--- src/rtl/ucomb_loader.sv ---
// rtl/ucomb_loader.sv - serial configuration-chain loader for the universal combinational gate pin mapper
// Optional build macro UCOMB_LOADER_CHECK_EN enables the multi-bit wiring error check.
module ucomb_loader #(
  parameter int SETTLE = 1
) (
  input  logic        wb_clk_i,
  input  logic        wb_rst_i,
  input  logic        req_valid,
  output logic        req_ready,
  input  logic [1:0]  req_sel,
  input  logic [15:0] req_func,
  output logic [1:0]  map_sel,
  output logic [15:0] map_func,
  output logic [3:0]  map_pin,
  input  logic [5:0]  map_wpin,
  output logic        cfg_data,
  output logic        cfg_en,
  output logic        cfg_latch,
  output logic        busy,
  output logic        err
);

  localparam logic [1:0] ST_IDLE   = 2'd0;
  localparam logic [1:0] ST_SETTLE = 2'd1;
  localparam logic [1:0] ST_SHIFT  = 2'd2;
  localparam logic [1:0] ST_LATCH  = 2'd3;

  localparam logic [3:0] SETTLE_LAST = 4'(SETTLE - 1);

  logic [1:0]  r_state;
  logic [1:0]  r_sel;
  logic [15:0] r_func;
  logic [3:0]  r_pin;
  logic [5:0]  r_shift;
  logic [3:0]  r_settle_cnt;
  logic [2:0]  r_bit_cnt;

  logic [3:0]  w_last_pin;
  logic        w_settle_done;

  always_comb begin
    w_last_pin = 4'd3;
    case (r_sel)
      2'd0:    w_last_pin = 4'd3;
      2'd1:    w_last_pin = 4'd5;
      2'd2:    w_last_pin = 4'd9;
      default: w_last_pin = 4'd5;
    endcase
  end

  assign w_settle_done = (r_state == ST_SETTLE) && (r_settle_cnt == SETTLE_LAST);

  always_ff @(posedge wb_clk_i) begin
    if (wb_rst_i) begin
      r_state      <= ST_IDLE;
      r_sel        <= 2'd0;
      r_func       <= 16'd0;
      r_pin        <= 4'd0;
      r_shift      <= 6'd0;
      r_settle_cnt <= 4'd0;
      r_bit_cnt    <= 3'd0;
    end else begin
      case (r_state)
        ST_IDLE: begin
          if (req_valid) begin
            r_sel        <= req_sel;
            r_func       <= req_func;
            r_pin        <= 4'd0;
            r_settle_cnt <= 4'd0;
            r_state      <= ST_SETTLE;
          end
        end
        ST_SETTLE: begin
          if (w_settle_done) begin
            r_shift   <= map_wpin;
            r_bit_cnt <= 3'd0;
            r_state   <= ST_SHIFT;
          end else begin
            r_settle_cnt <= r_settle_cnt + 4'd1;
          end
        end
        ST_SHIFT: begin
          // MSB leaves first; the register is refilled by the next capture
          r_shift <= {r_shift[4:0], 1'b0};
          if (r_bit_cnt == 3'd5) begin
            if (r_pin == w_last_pin) begin
              r_state <= ST_LATCH;
            end else begin
              r_pin        <= r_pin + 4'd1;
              r_settle_cnt <= 4'd0;
              r_state      <= ST_SETTLE;
            end
          end else begin
            r_bit_cnt <= r_bit_cnt + 3'd1;
          end
        end
        default: r_state <= ST_IDLE;
      endcase
    end
  end

  // Reset forces the outputs low immediately, not only after the reset edge
  assign req_ready = !wb_rst_i && (r_state == ST_IDLE);
  assign busy      = !wb_rst_i && (r_state != ST_IDLE);
  assign cfg_en    = !wb_rst_i && (r_state == ST_SHIFT);
  assign cfg_data  = cfg_en && r_shift[5];
  assign cfg_latch = !wb_rst_i && (r_state == ST_LATCH);
  assign map_sel   = wb_rst_i ? 2'd0  : r_sel;
  assign map_func  = wb_rst_i ? 16'd0 : r_func;
  assign map_pin   = wb_rst_i ? 4'd0  : r_pin;

`ifdef UCOMB_LOADER_CHECK_EN
  logic r_err;
  logic w_multi;

  assign w_multi = |(map_wpin & (map_wpin - 6'd1));

  always_ff @(posedge wb_clk_i) begin
    if (wb_rst_i) begin
      r_err <= 1'b0;
    end else if ((r_state == ST_IDLE) && req_valid) begin
      r_err <= 1'b0;
    end else if (w_settle_done && w_multi) begin
      r_err <= 1'b1;
    end
  end

  assign err = r_err && !wb_rst_i;
`else
  assign err = 1'b0;
`endif

endmodule

--- config.mk ---
export PLATFORM = asap7
export DESIGN_NAME = ucomb_loader
export DESIGN_NICKNAME = d
export VERILOG_FILES = /design/src/rtl/ucomb_loader.sv
export SDC_FILE = /design/constraint.sdc
export NUM_CORES = 1
export LEC_CHECK = 0
export BUFFER_PORTS_ARGS = -buffer_cell BUFx2_ASAP7_75t_R
export CAP_MARGIN = 5
export CORE_MARGIN = 2
export CORE_UTILIZATION = 35
export CORNER = BC
export CTS_CLUSTER_DIAMETER = 30
export CTS_CLUSTER_SIZE = 14
export DETAILED_ROUTE_END_ITERATION = 7
export SLEW_MARGIN = 5
export SYNTH_ARGS = -nofsm -noshare
export SYNTH_HDL_FRONTEND = slang
export SYNTH_SLANG_ARGS = --single-unit
--- constraint.sdc ---
# times in ps, capacitances in fF
create_clock -name wb_clk_i -period 210 [get_ports wb_clk_i]
set_input_delay 21 -clock wb_clk_i [delete_from_list [all_inputs] [get_ports wb_clk_i]]
set_output_delay 21 -clock wb_clk_i [all_outputs]
set_load 0.5 [all_outputs]
Word level (Yosys, flattened, before mapping)

Cells that the tools add are included.

Flip-flop bits (word level): 37
Bits of input ports: 27
Output and inout port bits: 28
Logic and storage cells: 64

Add/sub/neg operators: 3
Equality and inequality tests: 12
Muxes and demuxes: 22
Reduce and logical (&&, ||, !) cells: 20

Operators by type and width:

| cell                                                           | number |
|---|---|
| 4-bit two-way mux                                              | 7 |
| 16-bit two-way mux                                             | 1 |
| 4-bit one-hot mux with 2 select lines                          | 2 |
| 2-bit != test (second input constant)                          | 6 |
| 4-bit one-hot mux with 3 select lines                          | 1 |
| 6-bit one-hot mux with 2 select lines                          | 1 |
| 2-bit two-way mux                                              | 5 |
| 4-bit by 1-bit adder with 4-bit output (second input constant) | 2 |
| 2-bit == test (second input constant)                          | 3 |
| 1-bit logical AND                                              | 6 |
| 3-bit two-way mux                                              | 2 |
| 6-bit two-way mux                                              | 1 |
| 2-bit one-hot mux with 3 select lines                          | 1 |
| 3-bit one-hot mux with 2 select lines                          | 1 |
| 3-bit AND reduction                                            | 2 |
| 2-bit nonzero test                                             | 3 |
| 5-bit AND reduction                                            | 1 |
| 4-bit == test                                                  | 1 |
| 2-bit zero test                                                | 2 |
| 4-bit zero test                                                | 1 |
| 2-bit AND reduction                                            | 2 |
| 4-bit AND reduction                                            | 1 |
| 3-bit by 1-bit adder with 3-bit output (second input constant) | 1 |
| 3-bit == test (second input constant)                          | 1 |
| other kinds (3)                                                | 3 |

Longest topological paths before layout

Gate-level depths: netlist of run 1.

Word-level depth: 6
Mapped depth: 8
Mapped depth without buffers: 5

Least setup slack after synthesis of run 1

OpenSTA, ideal clock, no wires.

Kind: register -> register
From: register r_pin[1]
To: register r_pin[0]
Library setup time: 14.0 ps
Arrival: 164.9 ps
Data required time: 196.0 ps
Slack: 31.1 ps
Cell stages (with the launch flop): 7
Path buffers: 1
Period minus slack after synthesis: 178.9 ps
Path through: DFFHQNx1 > INVx1 > OA211x2 > OA211x2 > BUFx6f > OR4x1 > AOI21x1

Word-level cells in the longest chain between the ends: 3

Ends and longest elaborated chain:

| element                       | RTL line | RTL |
|---|---|---|
| start: declaration            | 33       | `logic [3:0] r_pin;` |
| start signal: assignment      | 89       | `r_pin <= r_pin + 4'd1;` |
| 4-bit == test                 | 86       | `if (r_pin == w_last_pin) begin` |
| 2-bit != test (no line)       | n/a      |  |
| 4-bit AND reduction (no line) | n/a      |  |

Every way passes these cells.
A chain may end at the register's enable or synchronous reset.

Worst setup path in the final report of run 1

From: register r_state[1]
To: output cfg_data

Word-level cells in the longest chain between the ends: 3

Ends and longest elaborated chain:

| element                  | RTL line | RTL |
|---|---|---|
| start: declaration       | 30       | `logic [1:0] r_state;` |
| start signal: assignment | 55       | `r_state <= ST_IDLE;` |
| start signal: assignment | 70       | `r_state <= ST_SETTLE;` |
| start signal: assignment | 77       | `r_state <= ST_SHIFT;` |
| 2-bit == test            | 105      | `assign cfg_en = !wb_rst_i && (r_state == ST_SHIFT);` |
| 1-bit logical AND        | 105      |  |
| 1-bit logical AND        | 106      | `assign cfg_data = cfg_en && r_shift[5];` |
| end: declaration         | 16       | `output logic cfg_data,` |

Every way passes these cells.

==> results of run 1 <==
-- worst min-delay path, stage by stage --
cell and delay [ps]:
BUFx2 10, BUFx2 12, NAND2x1 9, AOI21x1 7
-- flip-flops by register name (all words and copies together) (netlist names) --
| signal | count |
|---|---|
| r_func | 16 |
| r_shift | 6 |
| r_pin | 4 |
| r_settle_cnt | 4 |
| r_bit_cnt | 3 |
| r_sel | 2 |
| r_state | 2 |
-- cells by family (layout without fill, tap and decap cells) --
group	Yosys count	in the layout	share of synthesized area
AOI/OAI and AO/OA	60	60	0.248
buffers and inverters	35	107	0.0844
DFF	37	37	0.374
other	1	1	0.00152
and+or+nand+nor	92	92	0.293
-- through the flow --
stage	setup WS, ps	hold slack, ps
global placement	20.8	38.9
detailed placement	17.7	39.2
floorplan	31.1	26.0
CTS	10.5	6.71
finish	11.1	6.91
global route	4.24	5.97
-- metal layers --
layer  share of wire  up-vias  wire length (um)
M7                 0        -                 0
M6                 0        0                 0
M5             0.032        0                20
M4              0.14       26                90
M3              0.43      136               273
M2              0.39     1161               248
M1                 -      920                 -
-- area by class of cell --
class | instances | share of cell area
multi-input combinational | 152 | 0.432
sequential | 37 | 0.299
timing repair buffer | 82 | 0.173
tap | 66 | 0.0534
inverter | 17 | 0.0235
clock buffer | 7 | 0.0154
clock inverter | 1 | 0.00202
tie | 1 | 0.00121
-- power groups by stage --
stage | clock network [uW] | registers [uW] | logic (uW)
finish | 145 | 321 | 175
global route | 155 | 323 | 184
CTS | 147 | 321 | 175
detailed placement | 0 | 331 | 167
global placement | 0 | 331 | 167
floorplan | 0 | 328 | 140
-- worst paths after layout --
kind,from,slack (ps),end,cells after the start
hold / removal,map_wpin[0],7,r_shift[0],4
setup / recovery,r_state[1],11,cfg_data,5
setup reg to reg,r_state[1],17,r_pin[0],5
hold reg to reg,r_shift[0],39,r_shift[1],1
-- Yosys cell counts, types with 3 or more instances --
cell type	number
OA211x2	26
AOI21x1	4
AND4x1	5
NAND2x1	26
AO21x1	5
BUFx2	11
AOI211x1	5
AND3x1	8
AND2x2	3
INVx1	14
OA21x2	13
OR3x1	11
BUFx3	3
OR4x1	3
NOR2x1	29
DFFHQNx1	37
-- layout by cell type (no fill, tap or decap) --
master	n
AO21x2	1
TIELOx1	1
OR4x1	3
AOI211x1	5
BUFx4f	1
BUFx6f	2
NOR3x1	2
NAND2x1	26
INVx6	1
AND5x1	1
AO32x1	2
BUFx3	8
OR5x1	1
NOR2x1	29
AOI21x1	4
OAI21x1	2
INVx1	14
AND3x1	8
INVx2	2
OR2x2	1
INVx3	1
OR3x1	11
OA211x2	26
OA21x2	13
DFFHQNx1	37
OR3x2	1
BUFx2	78
NAND2x2	1
AND4x1	5
AO21x1	5
AND2x2	3
OA31x2	2
-- timing repair --
item | CTS | global route
hold buffers | 19 | 0
resized for setup | 0 | 0
endpoints found under the hold margin | 19 | 0
==> results.md, run 1 <==
- Status: finished, final reports clean
- Hold Path Class: input pin to register
- M4 usage: 0.0360
- Placement Cell Area: 34.0 sq um
- Post-placement cell count: 336
- Mapped Cells: 225
- Post-CTS Repair Setup Buffers: 0
- Fin. max-slew vios: 0
- GRT Util Overall: 0.0460
- Internal power: 443 uW
- Combinational share of power: 0.273
- Tot Pwr: 641 uW
- Syn_area_per_cell: 0.128 sq um
- CP top delay family: flip-flops
- Least-Margin Pin Slew: 65.0 ps
- Drt first pass iters: 4
- Tmin final: 199 ps
- IO Count: 55
- Layer with the highest usage: M2
- CTS root buf: BUFx2
- Starting Density: 0.359
- Top_reg_cell synth: DFFHQNx1
- Leakage Power: 0.0218 uW
- Num rows: 33
- Post-synth net total: 252
- Final Hold Viols: 0
- Sink Count: 37
- Fmax: 5.03 GHz
- Asr flop ratio synth: 0
- Final period utilization: 0.947
- Final Wtd Congestion: 0.552
- Yosys top cell area share: 0.374
- P_sw: 198 uW
- CP max FO: 9
- Post-route ant nets: 0
- Kind of critical path: register to output port
- Register area: 10.8 sq um
- Synthesized cell area: 28.9 sq um
- Total grt overflow: 0
- GR M2 Demand/Resource: 0.0982
- Critical path's slowest cell: DFFHQNx1
- Crit path buf inv count: 3
- Sequential share of power: 0.501
- CP endpoint kind: output port
- Slew HR: 0.797
- Core area: 80.4 sq um
- IO Port Bufs: 53
- Ys Warns: 1
- Final setup fails: 0
- Clock-pin transition on the worst setup and hold timing paths: 27 ps
- CTS Buf Count: 5
- Power Density: 17800 mW/mm^2
- CP required: 189 ps
- Multi-input gate area: 15.6 sq um
- Pin count of the biggest net entering global routing: 38
- CTS tree: built
- Synth unique cells: 31
- Sequential share of the synthesized area: 0.374
- Peak supply drop: 3750 uV
- Worst-Skew Late Latency: 39 ps
- Critical path startpoint category: register
- Synth-to-Final Area Change: 25.0%
- Dominant cells by area after synthesis: DFFHQNx1 (37%), OA211x2 (11%), NOR2x1 (8.8%)
- RSZ-0062 raised after global routing: false
- ANT cells: 0
- Die Y: 13.1 um
- Die area: 171 sq um
- Die width: 13.1 um
- Via count: 2243
- First-pass GRT wire length: 1030 um
- Flops & latches, synth: 37
- Setup TNS: 0 ps
- Dominant cell type by area after synthesis: DFFHQNx1
- WP data arrival: 178 ps
- Layout Cell Area excl Fill: 36.1 sq um
- Layout Skew: 3.18 ps
- Max cap viols: 0
- Vias per cell: 6.18
- Post-DP HPWL: 452 um
- Critical-path cell list: INVx6 > NAND2x1 > OR3x1 > INVx1 > BUFx2
- DR WL/cell: 1.74 um
- M3 Use GR: 0.0808
- Clk buf depth: 2
- Starting DRC count in detailed routing: 124
- # fillers: 441
- # DRC: 0
- Nets: 323
- Crit path largest cell delay: 61 ps
- Htree depth: 2
- Non-filler cells, final: 363
- Share of cells above drive strength 1: 0.475
- Vias in the first global route: 2182
- WL final: 632 um
- Switching part of the total: 0.309
- Clock Power Share: 0.226
- Final core occ: 0.449
(Power assumes the default switching activity.)
==> run 2, diff against run 1 <==
Settings changed: CORE_ASPECT_RATIO set to 1.4, CORE_UTILIZATION 35 to 54, PLACE_DENSITY set to 0.81.
==> run 2 against run 1 <==
Against the previous run:
- wire length down 4.1%
- combinational power about the same
- clock skew up 1.1 ps
- design area about the same
- global-route usage up 1.1 points
- sequential power about the same
- setup slack better by 2.6 ps
==> results.md, run 2 (synthesized netlist as in run 1, its figures left out) <==
- Pin count of the biggest net entering global routing: 37 (-2.6%)
- Share of cells above drive strength 1: 0.475 (unchanged)
- Worst-Skew Late Latency: 40 ps (about the same)
- Sink Count: 37 (unchanged)
- IO Port Bufs: 53 (unchanged)
- Power Density: 18700 mW/mm^2 (+5.2%)
- Final setup fails: 0 (unchanged)
- Vias per cell: 6.24 (+0.93%)
- Final period utilization: 0.935 (-0.0124)
- Htree depth: 2 (unchanged)
- CP max FO: 9 (unchanged)
- # fillers: 279 (-37%)
- Multi-input gate area: 15.6 sq um (unchanged)
- Hold Path Class: input pin to register
- Most frequent cells in the layout: BUFx2 (77), DFFHQNx1 (37), NOR2x1 (29)
- Status: finished, final reports clean
- Fin. max-slew vios: 0 (unchanged)
- Kind of critical path: register to output port
- Register area: 10.8 sq um (unchanged)
- WP data arrival: 175 ps (-3 ps)
- Max reg flops: 16 (unchanged)
- Core area: 51.1 sq um (-36%)
- Starting DRC count in detailed routing: 19 (-85%)
- Total grt overflow: 0 (unchanged)
- First-pass GRT wire length: 970 um (-5.5%)
- CP top delay family: flip-flops
- Clock-pin transition on the worst setup and hold timing paths: 26 ps (about the same)
- Critical path's slowest cell: DFFHQNx1
- Slew HR: 0.815 (+0.0184)
- Largest regs: r_func x16, r_shift x6
- Fmax: 5.10 GHz (+1.3%)
- Clk buf depth: 2 (unchanged)
- # DRC: 0 (unchanged)
- Post-route ant nets: 0 (unchanged)
- Final Hold Viols: 0 (unchanged)
- Die width: 10.2 um (-22%)
- Setup TNS: 0 ps (unchanged)
- Post-DP HPWL: 448 um (-0.89%)
- Crit path largest cell delay: 61 ps (about the same)
- Tmin final: 196 ps (-2.61 ps)
- ANT cells: 0 (unchanged)
- Critical-path cell list: INVx6 > NAND2x1 > OR3x1 > INVx1 > BUFx2
- Tot Pwr: 675 uW (+5.3%)
- Num rows: 31 (-6.1%)
- Largest reg by FF count: r_func
- Synth-to-Final Area Change: 25.1% (about the same)
- CP required: 189 ps (about the same)
- Crit path buf inv count: 3 (unchanged)
- CP endpoint kind: output port
- Critical path startpoint category: register
- Vias in the first global route: 2150 (-1.5%)
- Layout Skew: 4.26 ps (+1.08 ps)
- CTS Buf Count: 5 (unchanged)
- Final Wtd Congestion: 0.535 (-3.0%)
- WL final: 606 um (-4.1%)
- Hold Slack: 7.42 ps (+0.506 ps)
- Commonest non-fill, non-tap cell in the layout: BUFx2
- Leakage Power: 0.0218 uW (+0.31%)
- CTS tree: built
- IO Count: 55 (unchanged)
- Drt first pass iters: 2 (-2)
- RSZ-0062 raised after global routing: false
- DR WL/cell: 1.69 um (-3.0%)
- Nets: 323 (unchanged)
- Peak supply drop: 4780 uV (+27%)
- Die area: 129 sq um (-25%)
- Max cap viols: 0 (unchanged)
- Via count: 2239 (-0.18%)
- CTS root buf: BUFx2
- Die Y: 12.6 um (-3.3%)
- GRT Util Overall: 0.0575 (+0.0114)
- Least-Margin Pin Slew: 59.1 ps (-5.89 ps)
- Post-CTS Repair Setup Buffers: 0 (unchanged)
- Starting Density: 0.565 (+0.206)
[run 2: cell count changes in the layout (fill, tap and decap cells not counted), sizes merged]
cell | previous run | this run
BUF | 89 | 90
INV | 18 | 17
[run 2: metal layers]
metal | vias up | wire, um | GRT usage
M5 | 0 | 31 | 0.0233
M3 | 124 | 284 | 0.111
M2 | 1164 | 212 | 0.109
M4 | 31 | 78 | 0.0401
M7 | - | 0 | 0
M6 | 0 | 0 | 0
M1 | 920 | - | -
[run 2: path summary, 6_finish.rpt]
path | endpoint | from | cells past startpoint | slack (ps)
setup / recovery | cfg_data | r_state[1] | 5 | 14
hold / removal | r_shift[0] | map_wpin[0] | 4 | 7
setup reg to reg | r_settle_cnt[2] | r_state[1] | 5 | 22
hold reg to reg | r_shift[1] | r_shift[0] | 1 | 39
[run 2: final cells by class]
class	instances	area share
clock buffers	8	0.0230
inverters	17	0.0234
multi-input cells	152	0.432
flip-flops and latches	37	0.299
well taps	62	0.0501
tie cells	1	0.00121
repair buffers	82	0.171
[run 2: repair_timing]
item                       CTS  global route
gates resized for setup      0             0
hold endpoints to repair    18             1
setup endpoints to repair    0             0
hold buffers                18             1
[run 2: metrics by stage]
stage | cells | utilization | setup slack, ps | instance area (sq um)
global route | 359 | 0.707 | 5.53 | 36.1
detailed placement | 332 | 0.663 | 20.4 | 33.9
global placement | 332 | 0.663 | 21.9 | 33.9
floorplan | 225 | - | 31.1 | 28.9
CTS | 358 | 0.705 | 13.3 | 36.0
finish | 359 | 0.707 | 13.8 | 36.1
[run 2: worst register-to-register path, stage by stage (launching register included)]
cell      delay [ps]
DFFHQNx1          61
INVx6             15
AND3x1            22
OA211x2           39
OA31x2            31
OA21x2            15
[run 2: power breakdown]
part / internal [uW] / switching, uW / total [uW]
Clock: 87.1 / 92.3 / 179
Combinational: 90.6 / 84.0 / 175
Sequential: 300 / 21.4 / 321
==> run 3, diff against run 2 <==
Settings changed: ABC_AREA set to 1, CORE_UTILIZATION 54 to 55.
==> run 3 against run 2 <==
Against the previous run:
- die area is 13% higher
- flip-flop and latch count did not move
- register-to-register slack improved by 9 ps
- setup slack improved by 4.1 ps
- synthesized cell count grew 28%
- clock skew decreased by 1.3 ps
- count of clock-buffer cells in the layout decreased by 1
- area after synthesis rose by 22%
- cell count increased by 13%
- combinational power increased by 74%
- sequential share of layout area is 3.2 points lower
- design area grew 12%
==> results.md, run 3 <==
- Status: finished, final reports clean
- Dominant cell type by area after synthesis: DFFHQNx1
- P_sw: 296 uW (+50%)
- Num rows: 34 (+9.7%)
- CTS Buf Count: 5 (unchanged)
- Final core occ: 0.658 (-0.0486)
- Syn_area_per_cell: 0.122 sq um (-4.6%)
- Htree depth: 2 (unchanged)
- Peak supply drop: 5420 uV (+14%)
- Largest regs: r_func x16, r_shift x6
- Fin. max-slew vios: 0 (unchanged)
- CTS tree: built
- RSZ-0062 raised after global routing: false
- Critical-path cell list: BUFx3 > NAND2x2 > BUFx4f > NOR2x1 > BUFx2
- CP required: 189 ps (about the same)
- Clock Power Share: 0.212 (-0.054)
- Register area: 10.8 sq um (+0.14%)
- Setup TNS: 0 ps (unchanged)
- Leakage Power: 0.0249 uW (+14%)
- Tmin final: 192 ps (-4.11 ps)
- Combinational share of power: 0.367 (+0.108)
- Final Wtd Congestion: 0.525 (-1.9%)
- CTS root buf: BUFx2
- Final worst slack: 17.9 ps (+4.11 ps)
- Vias per cell: 5.69 (-8.8%)
- Tot Pwr: 828 uW (+23%)
- Yosys top cell area share: 0.306 (-0.0676)
- Starting DRC count in detailed routing: 94 (+75)
- # DRC: 0 (unchanged)
- Core area: 61.5 sq um (+20%)
- # fillers: 365 (+31%)
- Drt first pass iters: 4 (+2)
- Clk buf depth: 2 (unchanged)
- Worst-Skew Late Latency: 39 ps (about the same)
- Max reg flops: 16 (unchanged)
- R2R Setup Slk: 31 ps (+9 ps)
- Crit path buf inv count: 3 (unchanged)
- Largest reg by FF count: r_func
- CP top delay family: buffers and inverters
- Final period utilization: 0.915 (-0.0196)
- Die area: 145 sq um (+13%)
- Die Y: 13.5 um (+6.5%)
- Mapped Cells: 288 (+28%)
- Dpl ws: 24.3 ps (+3.95 ps)
- Post-DP HPWL: 493 um (+10%)
- IO Count: 55 (unchanged)
- Die width: 10.8 um (+5.8%)
- First-pass GRT wire length: 1030 um (+5.8%)
- Final setup fails: 0 (unchanged)
- Pin count of the biggest net entering global routing: 40 (+8.1%)
- Dominant cells by area after synthesis: DFFHQNx1 (31%), NOR2x1 (17%), AO21x1 (6.5%)
- Critical path startpoint category: register
- WP data arrival: 171 ps (-4 ps)
- Number of hold buffers added after cts: 0 (-18)
- Least-Margin Pin Slew: 77.3 ps (+18.2 ps)
- Sequential share of power: 0.421 (-0.055)
- Placement Cell Area: 39.4 sq um (+16%)
- CP endpoint kind: output port
- WL final: 612 um (+0.99%)
- Sink Count: 37 (unchanged)
- Post-synth top cells: NOR2x1 (70), DFFHQNx1 (37), AO21x1 (26)
- Post-route ant nets: 0 (unchanged)
- Commonest non-fill, non-tap cell in the layout: NOR2x1
- Synth-to-Final Area Change: 14.8%
- Fmax: 5.20 GHz (+2.1%)
- Total grt overflow: 0 (unchanged)
- Synth unique cells: 27 (-13%)
- Switching part of the total: 0.357 (+0.0644)
- Top_reg_cell synth: DFFHQNx1
- Layout Skew: 2.98 ps (-1.28 ps)
- Synthesized cell area: 35.2 sq um (+22%)
- Starting Density: 0.573 (+0.00811)
- Critical path's slowest cell: DFFHQNx1
- CP max FO: 14 (+5)
- Nets: 365 (+13%)
- IO Port Bufs: 53 (unchanged)
- Power Density: 20500 mW/mm^2 (+9.5%)
- Sequential share of the synthesized area: 0.306 (-0.0676)
- Internal power: 532 uW (+12%)
- Clock-pin transition on the worst setup and hold timing paths: 27 ps (about the same)
- Flops & latches, synth: 37 (unchanged)
- Kind of critical path: register to output port
- Crit path largest cell delay: 38 ps (-23 ps)
- Final Hold Viols: 0 (unchanged)
- DR WL/cell: 1.50 um (-11%)
- Share of cells above drive strength 1: 0.354 (-0.121)
- Vias in the first global route: 2328 (+8.3%)
- Hold Path Class: input pin to register
- GRT Util Overall: 0.0537 (-0.00376)
- Via count: 2314 (+3.3%)
- Most common cell in the netlist: NOR2x1
- Ys Warns: 1 (unchanged)
- Asr flop ratio synth: 0 (unchanged)
- ANT cells: 0 (unchanged)
- Slew HR: 0.758 (-0.0569)
- Max cap viols: 0 (unchanged)
- Most frequent cells in the layout: NOR2x1 (70), BUFx2 (58), DFFHQNx1 (36)
- Multi-input gate area: 20.7 sq um (+33%)
- Post-synth net total: 315 (+25%)
- Layout Cell Area excl Fill: 40.4 sq um (+12%)
==> run 3: cell types whose count changed in the layout (fill, tap and decap cells not counted), sizes merged, moves of 4 or more <==
cell,previous run,this run
AOI211,5,0
INV,17,25
OAI21,2,12
AND2,3,26
OR3,12,0
OA21,13,9
AND4,5,0
AOI21,4,18
NOR2,29,73
BUF,90,69
AO21,6,26
NAND3,0,6
OA211,26,1
==> run 3: what timing repair did <==
| action | in CTS | in global routing |
|---|---|---|
| gates cloned | 0 | 0 |
| setup buffers | 1 | 1 |
| setup endpoints to repair | 1 | 1 |
| pin swaps | 0 | 1 |
| gates resized for setup | 1 | 1 |
==> run 3: worst paths after layout <==
check / start / endpoint / depth (start not counted)
min reg2reg: r_shift[5] / r_shift[5] / 2
max: r_state[0] / cfg_en / 5
min: req_func[2] / r_func[2] / 3
max reg2reg: r_pin[3] / r_pin[1] / 7
==> run 3: tightest hold or removal path: stages <==
cell    delay (ps)
BUFx2           10
AO21x1          14
AND2x2          14
==> run 3: routing by layer <==
metal  wire (um)  track usage  share of wire
M2           240        0.113           0.39
M3           285        0.107           0.47
M4            55       0.0210          0.090
M5            31       0.0207          0.051
M6             0            0              0
M7             0            0              0
==> run 3: cell families after synthesis <==
family | count (synthesis) | synth area share
AOI/OAI and AO/OA | 66 | 0.193
DFF | 37 | 0.306
and+or+nand+nor | 140 | 0.391
other | 1 | 0.00124
xor gates and xnor gates | 1 | 0.00455
buffers and inverters | 43 | 0.103
==> run 3: cell type report <==
type | instances | share of cell area
clock buffers | 7 | 0.0177
clock inverters | 1 | 0.00252
inverters | 24 | 0.0310
multi-input cells | 207 | 0.513
flip-flops and latches | 37 | 0.267
well taps | 68 | 0.0490
tie cells | 1 | 0.00108
repair buffers | 62 | 0.119
==> run 3: power by group through the flow <==
stage                     clock network (uW)  logic, uW  registers [uW]
after global routing                     186        319             352
final                                    176        304             349
after detailed placement                   0        297             363
after global placement                     0        295             362
after CTS                                178        303             349
after floorplan                            0        291             359
==> run 3: through the flow <==
| stage | cells | hold slack (ps) |
|---|---|---|
| after floorplan | 288 | 37.6 |
| after global routing | 407 | 3.01 |
| after global placement | 397 | 48.3 |
| after detailed placement | 397 | 48.7 |
| after CTS | 406 | 4.54 |
| final | 407 | 5.67 |
